<file path="src/rtl/mbist_pkg.sv">
// ---------------------------------------------------------------------------
// mbist_pkg
// Shared definitions for the March C- BIST controller:
//   - state_e      : sequencer FSM states
//   - elem_t       : March element index (E0..E5)
//   - ELEM_TABLE   : per-element direction, first-op type, operation count
//                    and read/write data backgrounds
//   - DRAIN_DEPTH  : cycles between the last op and the last compare
// ---------------------------------------------------------------------------
package mbist_pkg;

  typedef enum logic [1:0] {
    ST_IDLE,
    ST_RUN,
    ST_DRAIN,
    ST_DONE
  } state_e;

  typedef logic [2:0] elem_t;

  localparam elem_t ELEM_E0 = 3'd0;
  localparam elem_t ELEM_E1 = 3'd1;
  localparam elem_t ELEM_E2 = 3'd2;
  localparam elem_t ELEM_E3 = 3'd3;
  localparam elem_t ELEM_E4 = 3'd4;
  localparam elem_t ELEM_E5 = 3'd5;

  // down     : address runs CAPACITY..0
  // first_wr : first op at each address is a write (else a read)
  // two_ops  : element does (read, write) at each address
  // rd_bg    : background expected by reads (0 = all zeros, 1 = all ones)
  // wr_bg    : background written by writes
  typedef struct packed {
    logic down;
    logic first_wr;
    logic two_ops;
    logic rd_bg;
    logic wr_bg;
  } elem_info_t;

  // Indexed by elem_t; entries 6 and 7 are never reached during a run.
  //                                         d f t r w
  localparam elem_info_t [7:0] ELEM_TABLE = {5'b0_0_0_0_0,   // 7 unused
                                             5'b0_0_0_0_0,   // 6 unused
                                             5'b0_0_0_0_0,   // E5 up   (r0)
                                             5'b1_0_1_1_0,   // E4 down (r1,w0)
                                             5'b1_0_1_0_1,   // E3 down (r0,w1)
                                             5'b0_0_1_1_0,   // E2 up   (r1,w0)
                                             5'b0_0_1_0_1,   // E1 up   (r0,w1)
                                             5'b0_1_0_0_0};  // E0 up   (w0)

  localparam logic [1:0] DRAIN_DEPTH = 2'd2;

endpackage

</file>
<file path="src/rtl/mbist_cmp_pipe.sv">
// ---------------------------------------------------------------------------
// mbist_cmp_pipe
// Two-stage expected-value pipeline, read-data comparator and first-fail
// capture for the March C- BIST controller.
// Optional feature macro: MBIST_DIAG_LOG_EN (adds fail_data_o/fail_count_o).
// Ports:
//   clk, rst_n    : clock, async active-low reset
//   clr_i         : clears the fail record (accepted start)
//   push_i        : a read op is on the memory bus this cycle
//   exp_i/addr_i/elem_i : expected data, address and element of that read
//   rdata_i       : memory read data, aligned with stage 2
//   fail_o, fail_addr_o, fail_elem_o : sticky first-fail record
//   fail_data_o, fail_count_o        : diagnostic log (macro only)
// ---------------------------------------------------------------------------
module mbist_cmp_pipe
  import mbist_pkg::*;
#(
  parameter int DATA_WIDTH = 8,
  parameter int ADDR_WIDTH = 4
) (
  input  logic                  clk,
  input  logic                  rst_n,
  input  logic                  clr_i,
  input  logic                  push_i,
  input  logic [DATA_WIDTH-1:0] exp_i,
  input  logic [ADDR_WIDTH-1:0] addr_i,
  input  elem_t                 elem_i,
  input  logic [DATA_WIDTH-1:0] rdata_i,
  output logic                  fail_o,
  output logic [ADDR_WIDTH-1:0] fail_addr_o,
  output elem_t                 fail_elem_o
`ifdef MBIST_DIAG_LOG_EN
  ,
  output logic [DATA_WIDTH-1:0] fail_data_o,
  output logic [15:0]           fail_count_o
`endif
);

  logic [1:0]            vld_q;
  logic [DATA_WIDTH-1:0] exp1_q, exp2_q;
  logic [ADDR_WIDTH-1:0] addr1_q, addr2_q;
  elem_t                 elem1_q, elem2_q;
  logic                  mismatch;

  // Case inequality so an unknown read bit is flagged as a mismatch.
  assign mismatch = vld_q[1] && (rdata_i !== exp2_q);

  always_ff @(posedge clk or negedge rst_n) begin
    if (!rst_n) vld_q <= '0;
    else        vld_q <= {vld_q[0], push_i};
  end

  // NOTE: payload registers carry no reset; they are only looked at when the
  // matching valid bit is set, and that bit is reset.
  always_ff @(posedge clk) begin
    exp1_q  <= exp_i;
    addr1_q <= addr_i;
    elem1_q <= elem_i;
    exp2_q  <= exp1_q;
    addr2_q <= addr1_q;
    elem2_q <= elem1_q;
  end

`ifdef MBIST_DIAG_LOG_EN
  logic [DATA_WIDTH-1:0] fail_data_q;
  logic [15:0]           fail_count_q;
  assign fail_data_o  = fail_data_q;
  assign fail_count_o = fail_count_q;
`endif

  logic                  fail_q;
  logic [ADDR_WIDTH-1:0] fail_addr_q;
  elem_t                 fail_elem_q;

  always_ff @(posedge clk or negedge rst_n) begin
    if (!rst_n) begin
      fail_q       <= 1'b0;
      fail_addr_q  <= '0;
      fail_elem_q  <= '0;
`ifdef MBIST_DIAG_LOG_EN
      fail_data_q  <= '0;
      fail_count_q <= '0;
`endif
    end else if (clr_i) begin
      fail_q       <= 1'b0;
      fail_addr_q  <= '0;
      fail_elem_q  <= '0;
`ifdef MBIST_DIAG_LOG_EN
      fail_data_q  <= '0;
      fail_count_q <= '0;
`endif
    end else if (mismatch) begin
      // Only the first mismatch of a run is recorded.
      if (!fail_q) begin
        fail_q      <= 1'b1;
        fail_addr_q <= addr2_q;
        fail_elem_q <= elem2_q;
`ifdef MBIST_DIAG_LOG_EN
        fail_data_q <= rdata_i;
`endif
      end
`ifdef MBIST_DIAG_LOG_EN
      if (fail_count_q != 16'hFFFF) fail_count_q <= fail_count_q + 16'd1;
`endif
    end
  end

  assign fail_o      = fail_q;
  assign fail_addr_o = fail_addr_q;
  assign fail_elem_o = fail_elem_q;

endmodule

</file>
<file path="src/rtl/mbist_march_ctrl.sv">
// ---------------------------------------------------------------------------
// mbist_march_ctrl
// March C- BIST sequencer for a single-port memory: one op per cycle,
// 10*(CAPACITY+1) ops, read data checked two cycles after each read.
// Optional feature macro: MBIST_DIAG_LOG_EN (adds fail_data, fail_count).
// Ports:
//   clk, rst_n      : clock, async active-low reset
//   start           : run request, accepted from IDLE only
//   mem_write_read  : 1 = write, 0 = read
//   mem_address     : op address
//   mem_wdata       : write data, one cycle ahead of its write
//   mem_rdata       : read data, valid two cycles after the read
//   busy, done      : test in progress / one-cycle end pulse
//   fail, fail_addr, fail_elem : sticky first-fail record
//   fail_data, fail_count      : diagnostic log (macro only)
// ---------------------------------------------------------------------------
module mbist_march_ctrl
  import mbist_pkg::*;
#(
  parameter int DATA_WIDTH = 8,
  parameter int ADDR_WIDTH = 4,
  parameter int CAPACITY   = 15
) (
  input  logic                  clk,
  input  logic                  rst_n,
  input  logic                  start,
  output logic                  mem_write_read,
  output logic [ADDR_WIDTH-1:0] mem_address,
  output logic [DATA_WIDTH-1:0] mem_wdata,
  input  logic [DATA_WIDTH-1:0] mem_rdata,
  output logic                  busy,
  output logic                  done,
  output logic                  fail,
  output logic [ADDR_WIDTH-1:0] fail_addr,
  output logic [2:0]            fail_elem
`ifdef MBIST_DIAG_LOG_EN
  ,
  output logic [DATA_WIDTH-1:0] fail_data,
  output logic [15:0]           fail_count
`endif
);

  localparam logic [ADDR_WIDTH-1:0] CAP_A = ADDR_WIDTH'(CAPACITY);
  localparam logic [ADDR_WIDTH-1:0] ONE_A = ADDR_WIDTH'(1);

  state_e                state_q;
  elem_t                 elem_q, elem_d;
  logic [ADDR_WIDTH-1:0] addr_q, addr_d;
  logic                  phase_q, phase_d;
  logic [1:0]            drain_q;

  // Registered bus outputs plus the tags of the op currently on the bus.
  logic                  mem_wr_q;
  logic [ADDR_WIDTH-1:0] mem_addr_q;
  logic [DATA_WIDTH-1:0] mem_wdata_q;
  logic [DATA_WIDTH-1:0] op_exp_q;
  elem_t                 op_elem_q;
  logic                  op_vld_q;
  logic                  busy_q, done_q;

  logic                  op_wr, last_op, start_acc;
  logic [ADDR_WIDTH-1:0] end_addr;

  assign start_acc = (state_q == ST_IDLE) && start;

  // NOTE: every combinational output is given a default first so no path
  // leaves it unassigned (which would infer a latch).
  always_comb begin
    op_wr    = phase_q | ELEM_TABLE[elem_q].first_wr;
    last_op  = (elem_q == ELEM_E5) && (addr_q == CAP_A);
    end_addr = ELEM_TABLE[elem_q].down ? '0 : CAP_A;
    elem_d   = elem_q;
    addr_d   = addr_q;
    phase_d  = 1'b0;
    if (ELEM_TABLE[elem_q].two_ops && !phase_q) begin
      phase_d = 1'b1;
    end else if (addr_q == end_addr) begin
      // Element boundary: jump to the start address of the next direction.
      elem_d = elem_q + 3'd1;
      addr_d = ELEM_TABLE[elem_q + 3'd1].down ? CAP_A : '0;
    end else begin
      addr_d = ELEM_TABLE[elem_q].down ? addr_q - ONE_A : addr_q + ONE_A;
    end
  end

  // NOTE: all state is updated with non-blocking assignments so every
  // register samples pre-edge values regardless of statement order.
  always_ff @(posedge clk or negedge rst_n) begin
    if (!rst_n) begin
      state_q     <= ST_IDLE;
      elem_q      <= ELEM_E0;
      addr_q      <= '0;
      phase_q     <= 1'b0;
      drain_q     <= '0;
      mem_wr_q    <= 1'b0;
      mem_addr_q  <= '0;
      mem_wdata_q <= '0;
      op_exp_q    <= '0;
      op_elem_q   <= ELEM_E0;
      op_vld_q    <= 1'b0;
      busy_q      <= 1'b0;
      done_q      <= 1'b0;
    end else begin
      done_q <= 1'b0;
      case (state_q)
        ST_IDLE: begin
          mem_wr_q <= 1'b0;
          op_vld_q <= 1'b0;
          if (start_acc) begin
            state_q     <= ST_RUN;
            busy_q      <= 1'b1;
            elem_q      <= ELEM_E0;
            addr_q      <= '0;
            phase_q     <= 1'b0;
            mem_wdata_q <= {DATA_WIDTH{ELEM_TABLE[ELEM_E0].wr_bg}};
          end
        end
        ST_RUN: begin
          mem_wr_q   <= op_wr;
          mem_addr_q <= addr_q;
          op_exp_q   <= {DATA_WIDTH{ELEM_TABLE[elem_q].rd_bg}};
          op_elem_q  <= elem_q;
          op_vld_q   <= 1'b1;
          elem_q     <= elem_d;
          addr_q     <= addr_d;
          phase_q    <= phase_d;
          if (last_op) begin
            // DRAIN starts while the final op is on the bus.
            state_q <= ST_DRAIN;
            drain_q <= '0;
          end else begin
            // Present the write data of the upcoming op one cycle early.
            mem_wdata_q <= {DATA_WIDTH{ELEM_TABLE[elem_d].wr_bg}};
          end
        end
        ST_DRAIN: begin
          mem_wr_q <= 1'b0;
          op_vld_q <= 1'b0;
          if (drain_q == DRAIN_DEPTH) begin
            state_q <= ST_DONE;
            done_q  <= 1'b1;
            busy_q  <= 1'b0;
          end else begin
            drain_q <= drain_q + 2'd1;
          end
        end
        ST_DONE: state_q <= ST_IDLE;
        default: state_q <= ST_IDLE;
      endcase
    end
  end

  assign mem_write_read = mem_wr_q;
  assign mem_address    = mem_addr_q;
  assign mem_wdata      = mem_wdata_q;
  assign busy           = busy_q;
  assign done           = done_q;

`ifdef MBIST_DIAG_LOG_EN
  mbist_cmp_pipe #(
    .DATA_WIDTH(DATA_WIDTH),
    .ADDR_WIDTH(ADDR_WIDTH)
  ) u_cmp (
    .clk         (clk),
    .rst_n       (rst_n),
    .clr_i       (start_acc),
    .push_i      (op_vld_q & ~mem_wr_q),
    .exp_i       (op_exp_q),
    .addr_i      (mem_addr_q),
    .elem_i      (op_elem_q),
    .rdata_i     (mem_rdata),
    .fail_o      (fail),
    .fail_addr_o (fail_addr),
    .fail_elem_o (fail_elem),
    .fail_data_o (fail_data),
    .fail_count_o(fail_count)
  );
`else
  mbist_cmp_pipe #(
    .DATA_WIDTH(DATA_WIDTH),
    .ADDR_WIDTH(ADDR_WIDTH)
  ) u_cmp (
    .clk         (clk),
    .rst_n       (rst_n),
    .clr_i       (start_acc),
    .push_i      (op_vld_q & ~mem_wr_q),
    .exp_i       (op_exp_q),
    .addr_i      (mem_addr_q),
    .elem_i      (op_elem_q),
    .rdata_i     (mem_rdata),
    .fail_o      (fail),
    .fail_addr_o (fail_addr),
    .fail_elem_o (fail_elem)
  );
`endif

endmodule

</file>
<file path="config.mk">
export PLATFORM = asap7
export DESIGN_NAME = mbist_march_ctrl
export DESIGN_NICKNAME = d
export VERILOG_FILES = /design/src/rtl/mbist_pkg.sv /design/src/rtl/mbist_cmp_pipe.sv /design/src/rtl/mbist_march_ctrl.sv
export SDC_FILE = /design/constraint.sdc
export NUM_CORES = 1
export LEC_CHECK = 0
export BUFFER_PORTS_ARGS = -buffer_cell BUFx2_ASAP7_75t_R
export CAP_MARGIN = 25
export CORE_AREA = 1 1 8.6 10.2
export CORNER = BC
export CTS_BUF_LIST = BUFx8_ASAP7_75t_R
export DETAILED_ROUTE_END_ITERATION = 8
export DIE_AREA = 0 0 9.6 11.2
export GPL_TIMING_DRIVEN = 0
export PLACE_DENSITY = 0.78
export SYNTH_ARGS = -nofsm -noshare
export SYNTH_HDL_FRONTEND = slang
export SYNTH_SLANG_ARGS = --single-unit
</file>
<file path="constraint.sdc">
# times in ps, capacitances in fF
create_clock -name clk -period 215 [get_ports clk]
set_clock_uncertainty 15 [all_clocks]
set_input_delay 43 -clock clk [delete_from_list [all_inputs] [get_ports clk]]
set_output_delay 43 -clock clk [all_outputs]
set_load 0.5 [all_outputs]
</file>
* Word level (Yosys, flattened, before mapping) *
Memory sizes are Yosys's and may differ from the RTL's.
Index checks and enable logic that the tools add are counted.

word-level totals
  output and inout bits = 23
  input port bits = 11
  register bits after elaboration = 58
  memories = 3
  ROM bits = 120

cells by class
  magnitude comparators = 3
  eq/ne operators = 15
  bitwise logic cells = 3
  reductions and logical operators = 19
  mux-type cells = 42
  add/subtract/negate cells = 4

memory list
  memory           words  bits a word  read ports  clocked after memory_dff  wr ports  line                     text
  (no name shown)  8      5            1           0                         0         mbist_march_ctrl.sv:133  mem_wdata_q <= {DATA_WIDTH{ELEM_TABLE[elem_d].wr_bg}};
  (no name shown)  8      5            1           0                         0         mbist_march_ctrl.sv:121  op_exp_q <= {DATA_WIDTH{ELEM_TABLE[elem_q].rd_bg}};
  (no name shown)  8      5            1           0                         0         mbist_march_ctrl.sv:80   addr_d = ELEM_TABLE[elem_q + 3'd1].down ? CAP_A : '0;

operators by type and width
  operator             count
  $mux 4               9
  $mux 3               6
  $mux 8               2
  $pmux 8 s2           1
  $reduce_and 3->1     5
  $ne 2x2->1 const B   7
  $lt 3x4->1 const B   3
  $mux 2               5
  $mux 5               2
  $reduce_bool 2->1    5
  $mux 1               9
  $nex 8x8->1          1
  $pmux 1 s2           4
  $pmux 2 s4           1
  $pmux 4 s2           1
  $eq 2x2->1 const B   3
  $pmux 3 s2           1
  $add 4x1->4 const B  1
  $eq 4x4->1           1
  $eq 4x4->1 const B   1
  $logic_and 1x1->1    4
  $pmux 2 s2           1
  $reduce_and 2->1     2
  $sub 4x1->4 const B  1
  10 further kinds     10

* Logic depth before layout (Yosys ltp) *
Gate-level depths: netlist of the first run.

  depth after elaboration = 10
  mapped depth = 7
  mapped depth without buffers = 6

* Modules after synthesis *
From an unflattened synthesis of the first run, not the netlist that was laid out.

unflattened totals
  cell total of the unflattened synthesis = 271
  area, all modules = 41.480 um^2

modules (own cells, without submodules)
  module            seq. area each (um^2)  area each (um^2)  cells each  instances
  mbist_march_ctrl  9.477                  23.357            173         1
  mbist_cmp_pipe    12.539                 18.123            98          1

* Worst setup path before layout of the first run *
Ideal clock, no wire load.

  kind = register to register
  start = register elem_q[0]
  end = register mem_wdata_q[6] (netlist: mem_wdata[6])
  data arrival time = 204.6 ps
  setup time = 14.8 ps
  period minus slack after synthesis = 234.5 ps
  path slack = -19.5 ps
  stages on the path, launching flop included = 7
  cell sequence = DFFASRHQNx1 -> INVx1 -> AND3x1 -> OR4x2 -> AOI221x1 -> AO22x1 -> AO221x2

between the ends
  cells in the longest elaborated chain, start to end = 10
  elaborated cells between the ends (all ways) = 16
  classes of those cells = add/sub: 1; eq/ne: 3; mux: 7; reduce/logical: 3; memory: 2

ends and longest elaborated chain
  item                          line                     text
  start: declaration            mbist_march_ctrl.sv:47   elem_t elem_q, elem_d;
  start signal: assignment      mbist_march_ctrl.sv:124  elem_q <= elem_d;
  $mem_v2 8x5                   n/a
  $mux 5                        n/a
  $mux 4                        mbist_march_ctrl.sv:71   end_addr = ELEM_TABLE[elem_q].down ? '0 : CAP_A;
  $eq 4x4->1                    mbist_march_ctrl.sv:77   end else if (addr_q == end_addr) begin
  $mux 3                        mbist_march_ctrl.sv:77
  $mux 3                        mbist_march_ctrl.sv:75   if (ELEM_TABLE[elem_q].two_ops && !phase_q) begin
  $mem_v2 8x5                   n/a
  $mux 1 (implied by the code)  mbist_march_ctrl.sv:133
  $mux 8                        mbist_march_ctrl.sv:127  if (last_op) begin
  $pmux 8 s2                    mbist_march_ctrl.sv:105  case (state_q)
  end signal: assignment        mbist_march_ctrl.sv:115  mem_wdata_q <= {DATA_WIDTH{ELEM_TABLE[ELEM_E0].wr_bg}};
  end signal: assignment        mbist_march_ctrl.sv:133
  end: declaration              mbist_march_ctrl.sv:55   logic [DATA_WIDTH-1:0] mem_wdata_q;

Parallel ways exist; a longest one is shown, timed or not. The select of a mux whose other input is x is not followed.
A chain may end at the register's enable or synchronous reset.

* Worst setup path after layout of the first run *
  start = register elem_q[0]
  end = register elem_q[1]

between the ends
  cells in the longest elaborated chain, start to end = 7
  elaborated cells between the ends (all ways) = 9
  classes of those cells = add/sub: 1; eq/ne: 1; mux: 5; reduce/logical: 1; memory: 1

ends and longest elaborated chain
  item          line
  $mem_v2 8x5   n/a
  $mux 5        n/a
  $mux 4        mbist_march_ctrl.sv:71
  $eq 4x4->1    mbist_march_ctrl.sv:77
  $mux 3        mbist_march_ctrl.sv:77
  $mux 3 *      mbist_march_ctrl.sv:75
  $pmux 3 s2 *  mbist_march_ctrl.sv:105

Every way passes the cells marked *; elsewhere a longest branch is shown, timed or not. The select of a mux whose other input is x is not followed.

==> reports/summary.txt, run 1 <==
YOSYS
---------------------------------------------------------------------------------------
Post-synthesis instance total                                                       256
Leading cell types by count after synthesis                                INVx1, DFFASRHQNx1, AND3x1, AO21x1, DFFHQNx1
Register bit total from synthesis                                                    51
Asr flop ratio synth                                                              68.6%
Seq/Total Area, Yosys                                                             50.4%
Post-Synthesis Mean Instance Area                                             0.139 um2
Cell with the most instances after synthesis                                      INVx1
Number of unique standard cell types used by synthesis                               35
Synth area leader                                                           DFFASRHQNx1
Cell area after technology mapping                                             35.6 um2
Synth Flop Type                                                             DFFASRHQNx1
Number of warnings issued by yosys                                                    1
Most area-consuming cells after synthesis                                  DFFASRHQNx1, DFFHQNx1, INVx1
Fraction of post-synthesis cell area in the top cell type by area                 37.3%

CRITICAL PATH
---------------------------------------------------------------------------------------
Sort of element at the end of the critical path                                register
Required time reported for the critical path endpoint                            225 ps
Endpoint arrival time on the critical path                                       239 ps
Critical path launch point type                                                register
Max Fanout on Critical Path                                                           4
Class of the most critical setup path                                           reg2reg

CLOCKING
---------------------------------------------------------------------------------------
Clock tree root driver cell                                                       BUFx8
CTS tree                                                                           done
Clock-pin transition on the worst setup and hold timing paths                     17 ps
CTS Sinks                                                                            51
Clock latency at the later pin of the worst-skew pair                             37 ps
Count of H-tree levels built during CTS                                               2
Clock Path Buffers                                                                    2
CTS buffer count                                                                      5
Post-CTS Hold Buffers                                                                 0

STA
---------------------------------------------------------------------------------------
Crit path setup slack, layout                                                  -14.3 ps
Hold violation total from the final report                                            0
Worst rel slew slack                                                              63.3%
Number of setup violations in the final report                                        8
RSZ-0062 raised after global routing                                               true
Count of final max-slew check failures                                                0
Worst Tran Pin Value                                                             117 ps
Total negative setup slack                                                     -45.1 ps
Timing-limited maximum frequency                                               4360 MHz
Part of the cycle the worst path needs                                             107%
Final critical path time including I/O delays and setup                          229 ps

HOLD PATH
---------------------------------------------------------------------------------------
Type of the most critical hold path                                            in2async

FLOORPLANNING
---------------------------------------------------------------------------------------
Die Area                                                                        108 um2
Chip Width                                                                      9.60 um
Number of top-level pins                                                             34
Standard-cell row count                                                              33
Placeable core region                                                          67.4 um2
DIE HEIGHT                                                                      11.2 um
Starting utilization of the core area                                             52.8%

STATUS
---------------------------------------------------------------------------------------
Violations in the final reports                                            setup timing
Status                                                                     finished, violations left

FINISH
---------------------------------------------------------------------------------------
Area growth, synth to finish                                                      22.4%
Fin util                                                                          64.7%
Fraction of final layout cells sized beyond drive strength 1                      33.3%
Final nets                                                                          352
Fill cell instance count of the final layout                                        370
Antenna diode count                                                                   0

DETAILED ROUTING
---------------------------------------------------------------------------------------
Number of violations reported at the end of detailed-routing iteration 0             96
Number of remaining DRC errors                                                        0
Wire length on M2                                                                210 um
Routed wirelength normalized by instance count                                  1.58 um
Post-Route WL                                                                    643 um
Vias per cell                                                                      6.10
Via count                                                                         2,489
Length of routed M3 wiring                                                       349 um
Remaining antenna violation count after routing                                       0
First-pass iteration count of the detailed router                                     3
Routed M4 length                                                                  67 um

PWR
---------------------------------------------------------------------------------------
Total power divided by cell area                                           37,700 nW/um2
Cell leakage power                                                              22.5 nW
Worst ir drop on vdd                                                            7.60 mV

GLOBAL ROUTING
---------------------------------------------------------------------------------------
Total Routing Usage GR                                                            7.62%
Congestion Overflow GR                                                                0
First-pass GRT wire length                                                      1050 um
Number of global-route vias before repair                                         2,346
Pin count of the biggest net entering global routing                                 36

PLACE
---------------------------------------------------------------------------------------
Last weighted congestion value of the routability-driven placer                   0.517
Count of buffers inserted at the top-level ports                                     33
Hpwl dp                                                                          469 um
Setup Slack @ Placement                                                        -24.5 ps

JOB
---------------------------------------------------------------------------------------
Number of maximum-capacitance violations                                              0

sequential cells by signal, indices dropped and copies added (netlist names), 2 cells and up:
signal / cells
drain_q: 2
u_cmp.elem2_q: 3
elem_q: 3
state_q: 2
u_cmp.fail_addr_o: 4
u_cmp.addr2_q: 4
op_elem_q: 3
addr_q: 4
u_cmp.vld_q: 2
u_cmp.fail_elem_o: 3
mem_address: 4
u_cmp.elem1_q: 3
u_cmp.addr1_q: 4
cell type report:
class	count	area, um2	share of cell area (%)
sequential	51	17.9	41.2
multi-input combinational	137	14.1	32.4
timing repair buffer	44	3.37	7.73
inverter	51	2.29	5.26
tap	66	1.92	4.42
tie	35	1.53	3.52
buffer	16	1.31	3.01
clock buffer	5	0.875	2.01
clock inverter	3	0.204	0.469
worst paths after layout:
check	startpoint	depth (start not counted)	slack, ps	to
max in group asynchronous	rst_n	1	152	op_vld_q$_DFFE_PN0P_
min in group clk	u_cmp.elem1_q[2]$_DFF_P_	1	12	u_cmp.elem2_q[2]$_DFF_P_
setup / recovery	elem_q[0]$_DFFE_PN0P_	8	-14	elem_q[1]$_DFFE_PN0P_
hold reg to reg	u_cmp.elem1_q[2]$_DFF_P_	1	12	u_cmp.elem2_q[2]$_DFF_P_
setup reg to reg	elem_q[0]$_DFFE_PN0P_	8	-14	elem_q[1]$_DFFE_PN0P_
hold / removal	rst_n	1	6	u_cmp.fail_addr_o[3]$_DFFE_PN0P_
placed cells by master (no fill, tap or decap), drive strengths merged:
master	instances
AND2	10
AND3	19
AND4	2
AO21	17
AO22	3
AO221	3
AO32	5
AOI21	4
AOI211	2
AOI221	1
BUF	65
DFFASRHQN	35
DFFHQN	16
INV	54
NAND2	9
NAND3	1
NOR2	6
OA21	11
OA211	11
OA31	1
OAI21	5
OAI22	1
OR2	5
OR3	13
OR4	7
OR5	1
TIEHI	35
report_power, final:
group | internal, mW | switching [mW] | total (mW)
Combinational | 0.420 | 0.362 | 0.782
Sequential | 0.556 | 0.0726 | 0.628
Clock | 0.112 | 0.120 | 0.232
Total | 1.09 | 0.554 | 1.64
per-layer routing:
metal / vias up / GRT usage (%) / part of all wire, %
M7: - / 0 / 0
M6: 0 / 0 / 0
M5: 0 / 1.83 / 2.5
M4: 20 / 2.31 / 10
M3: 137 / 17.3 / 54
M2: 1344 / 15.4 / 33
M1: 988 / - / -
per-stage QoR:
step	std cells	hold WS, ps	power [mW]	area, um2
6_report	408	6.18	1.64	43.6
5_1_grt	408	11.8	1.70	43.6
4_1_cts	408	11.0	1.64	43.5
3_5_place_dp	389	13.4	1.37	41.4
3_3_place_gp	389	13.4	1.36	41.4
2_1_floorplan	290	11.1	1.22	37.1
worst max-delay path, cell delays in order (launching register included):
cell and delay (ps):
DFFASRHQNx1 57, BUFx3 23, OR2x2 18, OR3x1 20, OA21x2 15, AOI221x1 18, BUFx3 20, AND3x1 17
OR3x1 11
cells by family (layout without fill, tap and decap cells):
group | after synthesis | after routing | share of synthesized area, %
buffers and inverters | 67 | 119 | 9.96
AOI/OAI and AO/OA | 64 | 64 | 20.5
and+or+nand+nor | 73 | 73 | 19.0
DFF | 51 | 51 | 50.4
other | 1 | 35 | 0.123
timing repair:
action | in CTS | in global routing
gates cloned | 0 | 0
endpoints found under the setup margin | 7 | 16
pin swaps | 6 | 3
gates resized for setup | 1 | 2
setup buffers | 11 | 0
Power figures use the tool's default switching activity.
==> run 2, diff against run 1 <==
--- a/config.mk
+++ b/config.mk
@@ -5,7 +5,7 @@
 export SDC_FILE = /design/constraint.sdc
 export NUM_CORES = 1
 export LEC_CHECK = 0
-export BUFFER_PORTS_ARGS = -buffer_cell BUFx2_ASAP7_75t_R
+export BUFFER_PORTS_ARGS = -buffer_cell BUFx4_ASAP7_75t_R
 export CAP_MARGIN = 25
 export CORE_AREA = 1 1 8.6 10.2
 export CORNER = BC
==> reports/summary.txt, run 2 (synthesized netlist as in run 1, its figures left out) <==
DETAILED ROUTING
---------------------------------------------------------------------------------------
Via count                                                                         2,492   +0.12%
First-pass iteration count of the detailed router                                     3   unchanged
Vias per cell                                                                      6.17   +1.1%
Remaining antenna violation count after routing                                       0   unchanged
Post-Route WL                                                                    619 um   -3.7%
Routed wirelength normalized by instance count                                  1.53 um   -2.8%
Number of violations reported at the end of detailed-routing iteration 0             63   -34%
Number of remaining DRC errors                                                        0   unchanged

STA
---------------------------------------------------------------------------------------
Hold Worst Slack                                                              -0.570 ps   -6.75 ps
Worst Tran Pin Value                                                            78.1 ps   -39.3 ps
Count of final max-slew check failures                                                0   unchanged
Number of setup violations in the final report                                        4   -4
Timing-limited maximum frequency                                               4390 MHz   +0.68%
RSZ-0062 raised after global routing                                               true
Hold violation total from the final report                                            2   +2
Final critical path time including I/O delays and setup                          228 ps   -1.56 ps
Worst rel slew slack                                                              75.6%   +12 points
Crit path setup slack, layout                                                  -12.8 ps   +1.56 ps
Part of the cycle the worst path needs                                             106%   -0.72 points

FLOORPLANNING
---------------------------------------------------------------------------------------
Number of top-level pins                                                             34   unchanged
DIE HEIGHT                                                                      11.2 um   unchanged
Die Area                                                                        108 um2   unchanged
Standard-cell row count                                                              33   unchanged
Placeable core region                                                          67.4 um2   unchanged
Starting utilization of the core area                                             52.8%   unchanged
Chip Width                                                                      9.60 um   unchanged

STATUS
---------------------------------------------------------------------------------------
Status                                                                     finished, violations left
Violations in the final reports                                            hold timing, setup timing

PLACE
---------------------------------------------------------------------------------------
Count of buffers inserted at the top-level ports                                     33   unchanged
Last weighted congestion value of the routability-driven placer                   0.515   -0.39%
Cell area reported after detailed placement                                    42.4 um2   +2.3%
Hpwl dp                                                                          461 um   -1.6%

GLOBAL ROUTING
---------------------------------------------------------------------------------------
Number of global-route vias before repair                                         2,348   +0.085%
Total Routing Usage GR                                                            7.50%   -0.12 points
Pin count of the biggest net entering global routing                                 36   unchanged
Congestion Overflow GR                                                                0   unchanged
First-pass GRT wire length                                                      1040 um   -0.38%

CLOCKING
---------------------------------------------------------------------------------------
Clock Path Buffers                                                                    2   unchanged
CTS Sinks                                                                            51   unchanged
Clock latency at the later pin of the worst-skew pair                             38 ps   about the same
CTS tree                                                                           done
Clock tree root driver cell                                                       BUFx8
Count of H-tree levels built during CTS                                               2   unchanged
Clock-pin transition on the worst setup and hold timing paths                     14 ps   -3 ps
CTS buffer count                                                                      5   unchanged

FINISH
---------------------------------------------------------------------------------------
Fraction of final layout cells sized beyond drive strength 1                      32.2%   -1.1 points
Most common cell after layout, fill and taps aside                                INVx1
Final nets                                                                          348   -1.1%
Leading cell types in the layout, fill and taps excluded                   INVx1, DFFASRHQNx1, TIEHIx1
Area taken by flip-flops and latches                                           17.9 um2   unchanged
Fill cell instance count of the final layout                                        368   -0.54%
Antenna diode count                                                                   0   unchanged
Area of all placed cells without fillers                                       44.1 um2   +1.3%
Area used by multi-input combinational logic                                   14.1 um2   -0.41%
Area growth, synth to finish                                                      24.0%

PWR
---------------------------------------------------------------------------------------
Total power consumption of the routed design                                    1.66 mW   +1.2%
Worst ir drop on vdd                                                            6.80 mV   -10%
Total power divided by cell area                                           37,700 nW/um2   -0.10%
Cell leakage power                                                              23.2 nW   +3.2%

CRITICAL PATH
---------------------------------------------------------------------------------------
Required time reported for the critical path endpoint                            225 ps   about the same
Critical path launch point type                                                register
Sort of element at the end of the critical path                                register
Class of the most critical setup path                                           reg2reg
Endpoint arrival time on the critical path                                       238 ps   -2 ps
Max Fanout on Critical Path                                                           5   +1
Depth of the worst register-to-register path                                          7   -1

HOLD PATH
---------------------------------------------------------------------------------------
Type of the most critical hold path                                            in2async

JOB
---------------------------------------------------------------------------------------
Number of maximum-capacitance violations                                              0   unchanged

## run 2: per-stage QoR
stage                     hold WS [ps]  cells  util [%]  setup WS, ps  TNS [ps]
final                           -0.570    404      65.5         -12.8     -33.0
after global routing              1.07    404      65.5         -17.5     -57.1
after CTS                         1.38    404      65.5         -11.9     -29.4
after detailed placement          13.4    389      62.9         -26.4      -155
after global placement            13.3    389      62.9         -24.7      -132
after floorplan                   11.1    290         -         -12.9     -21.3
## run 2: cell type report
cell class | count | share of cell area [%]
Buffer | 16 | 2.98
Clock inverter | 3 | 0.463
Multi-Input combinational cell | 137 | 31.9
Tap cell | 66 | 4.36
Inverter | 51 | 5.19
Tie cell | 35 | 3.47
Sequential cell | 51 | 40.7
Clock buffer | 5 | 1.98
Timing Repair Buffer | 40 | 9.02
## run 2: critical path: stages, from the launching register on
cell and delay (ps):
DFFASRHQNx1 56, BUFx3 23, OR2x2 18, OR3x1 20
OA21x2 15, AOI221x1 24, AO22x1 20, AO221x2 23
## run 2: timing repair
item	in CTS	in global routing
pin swaps	2	3
setup buffers	7	0
gates resized for setup	2	0
endpoints found under the setup margin	14	5
hold buffers	0	0
## run 2: final timing paths
check	slack, ps	from	to
min	-0.6	rst_n	u_cmp.fail_addr_o[3]$_DFFE_PN0P_
max in group asynchronous	167	rst_n	mem_wdata[6]$_DFFE_PN0P_
min reg2reg	12	u_cmp.addr1_q[1]$_DFF_P_	u_cmp.addr2_q[1]$_DFF_P_
max reg2reg	-13	elem_q[0]$_DFFE_PN0P_	mem_wdata[6]$_DFFE_PN0P_
min in group clk	12	u_cmp.addr1_q[1]$_DFF_P_	u_cmp.addr2_q[1]$_DFF_P_
max	-13	elem_q[0]$_DFFE_PN0P_	mem_wdata[6]$_DFFE_PN0P_
## run 2: where the power goes
group	internal [mW]	total, mW	switching (mW)
clock	0.112	0.230	0.118
sequential	0.556	0.627	0.0709
combinational	0.451	0.805	0.354
## run 2: metal layers
metal	wire (um)	track usage, %
M5	11	1.35
M7	0	0
M2	213	15.7
M4	62	2.15
M3	331	17.0
M6	0	0
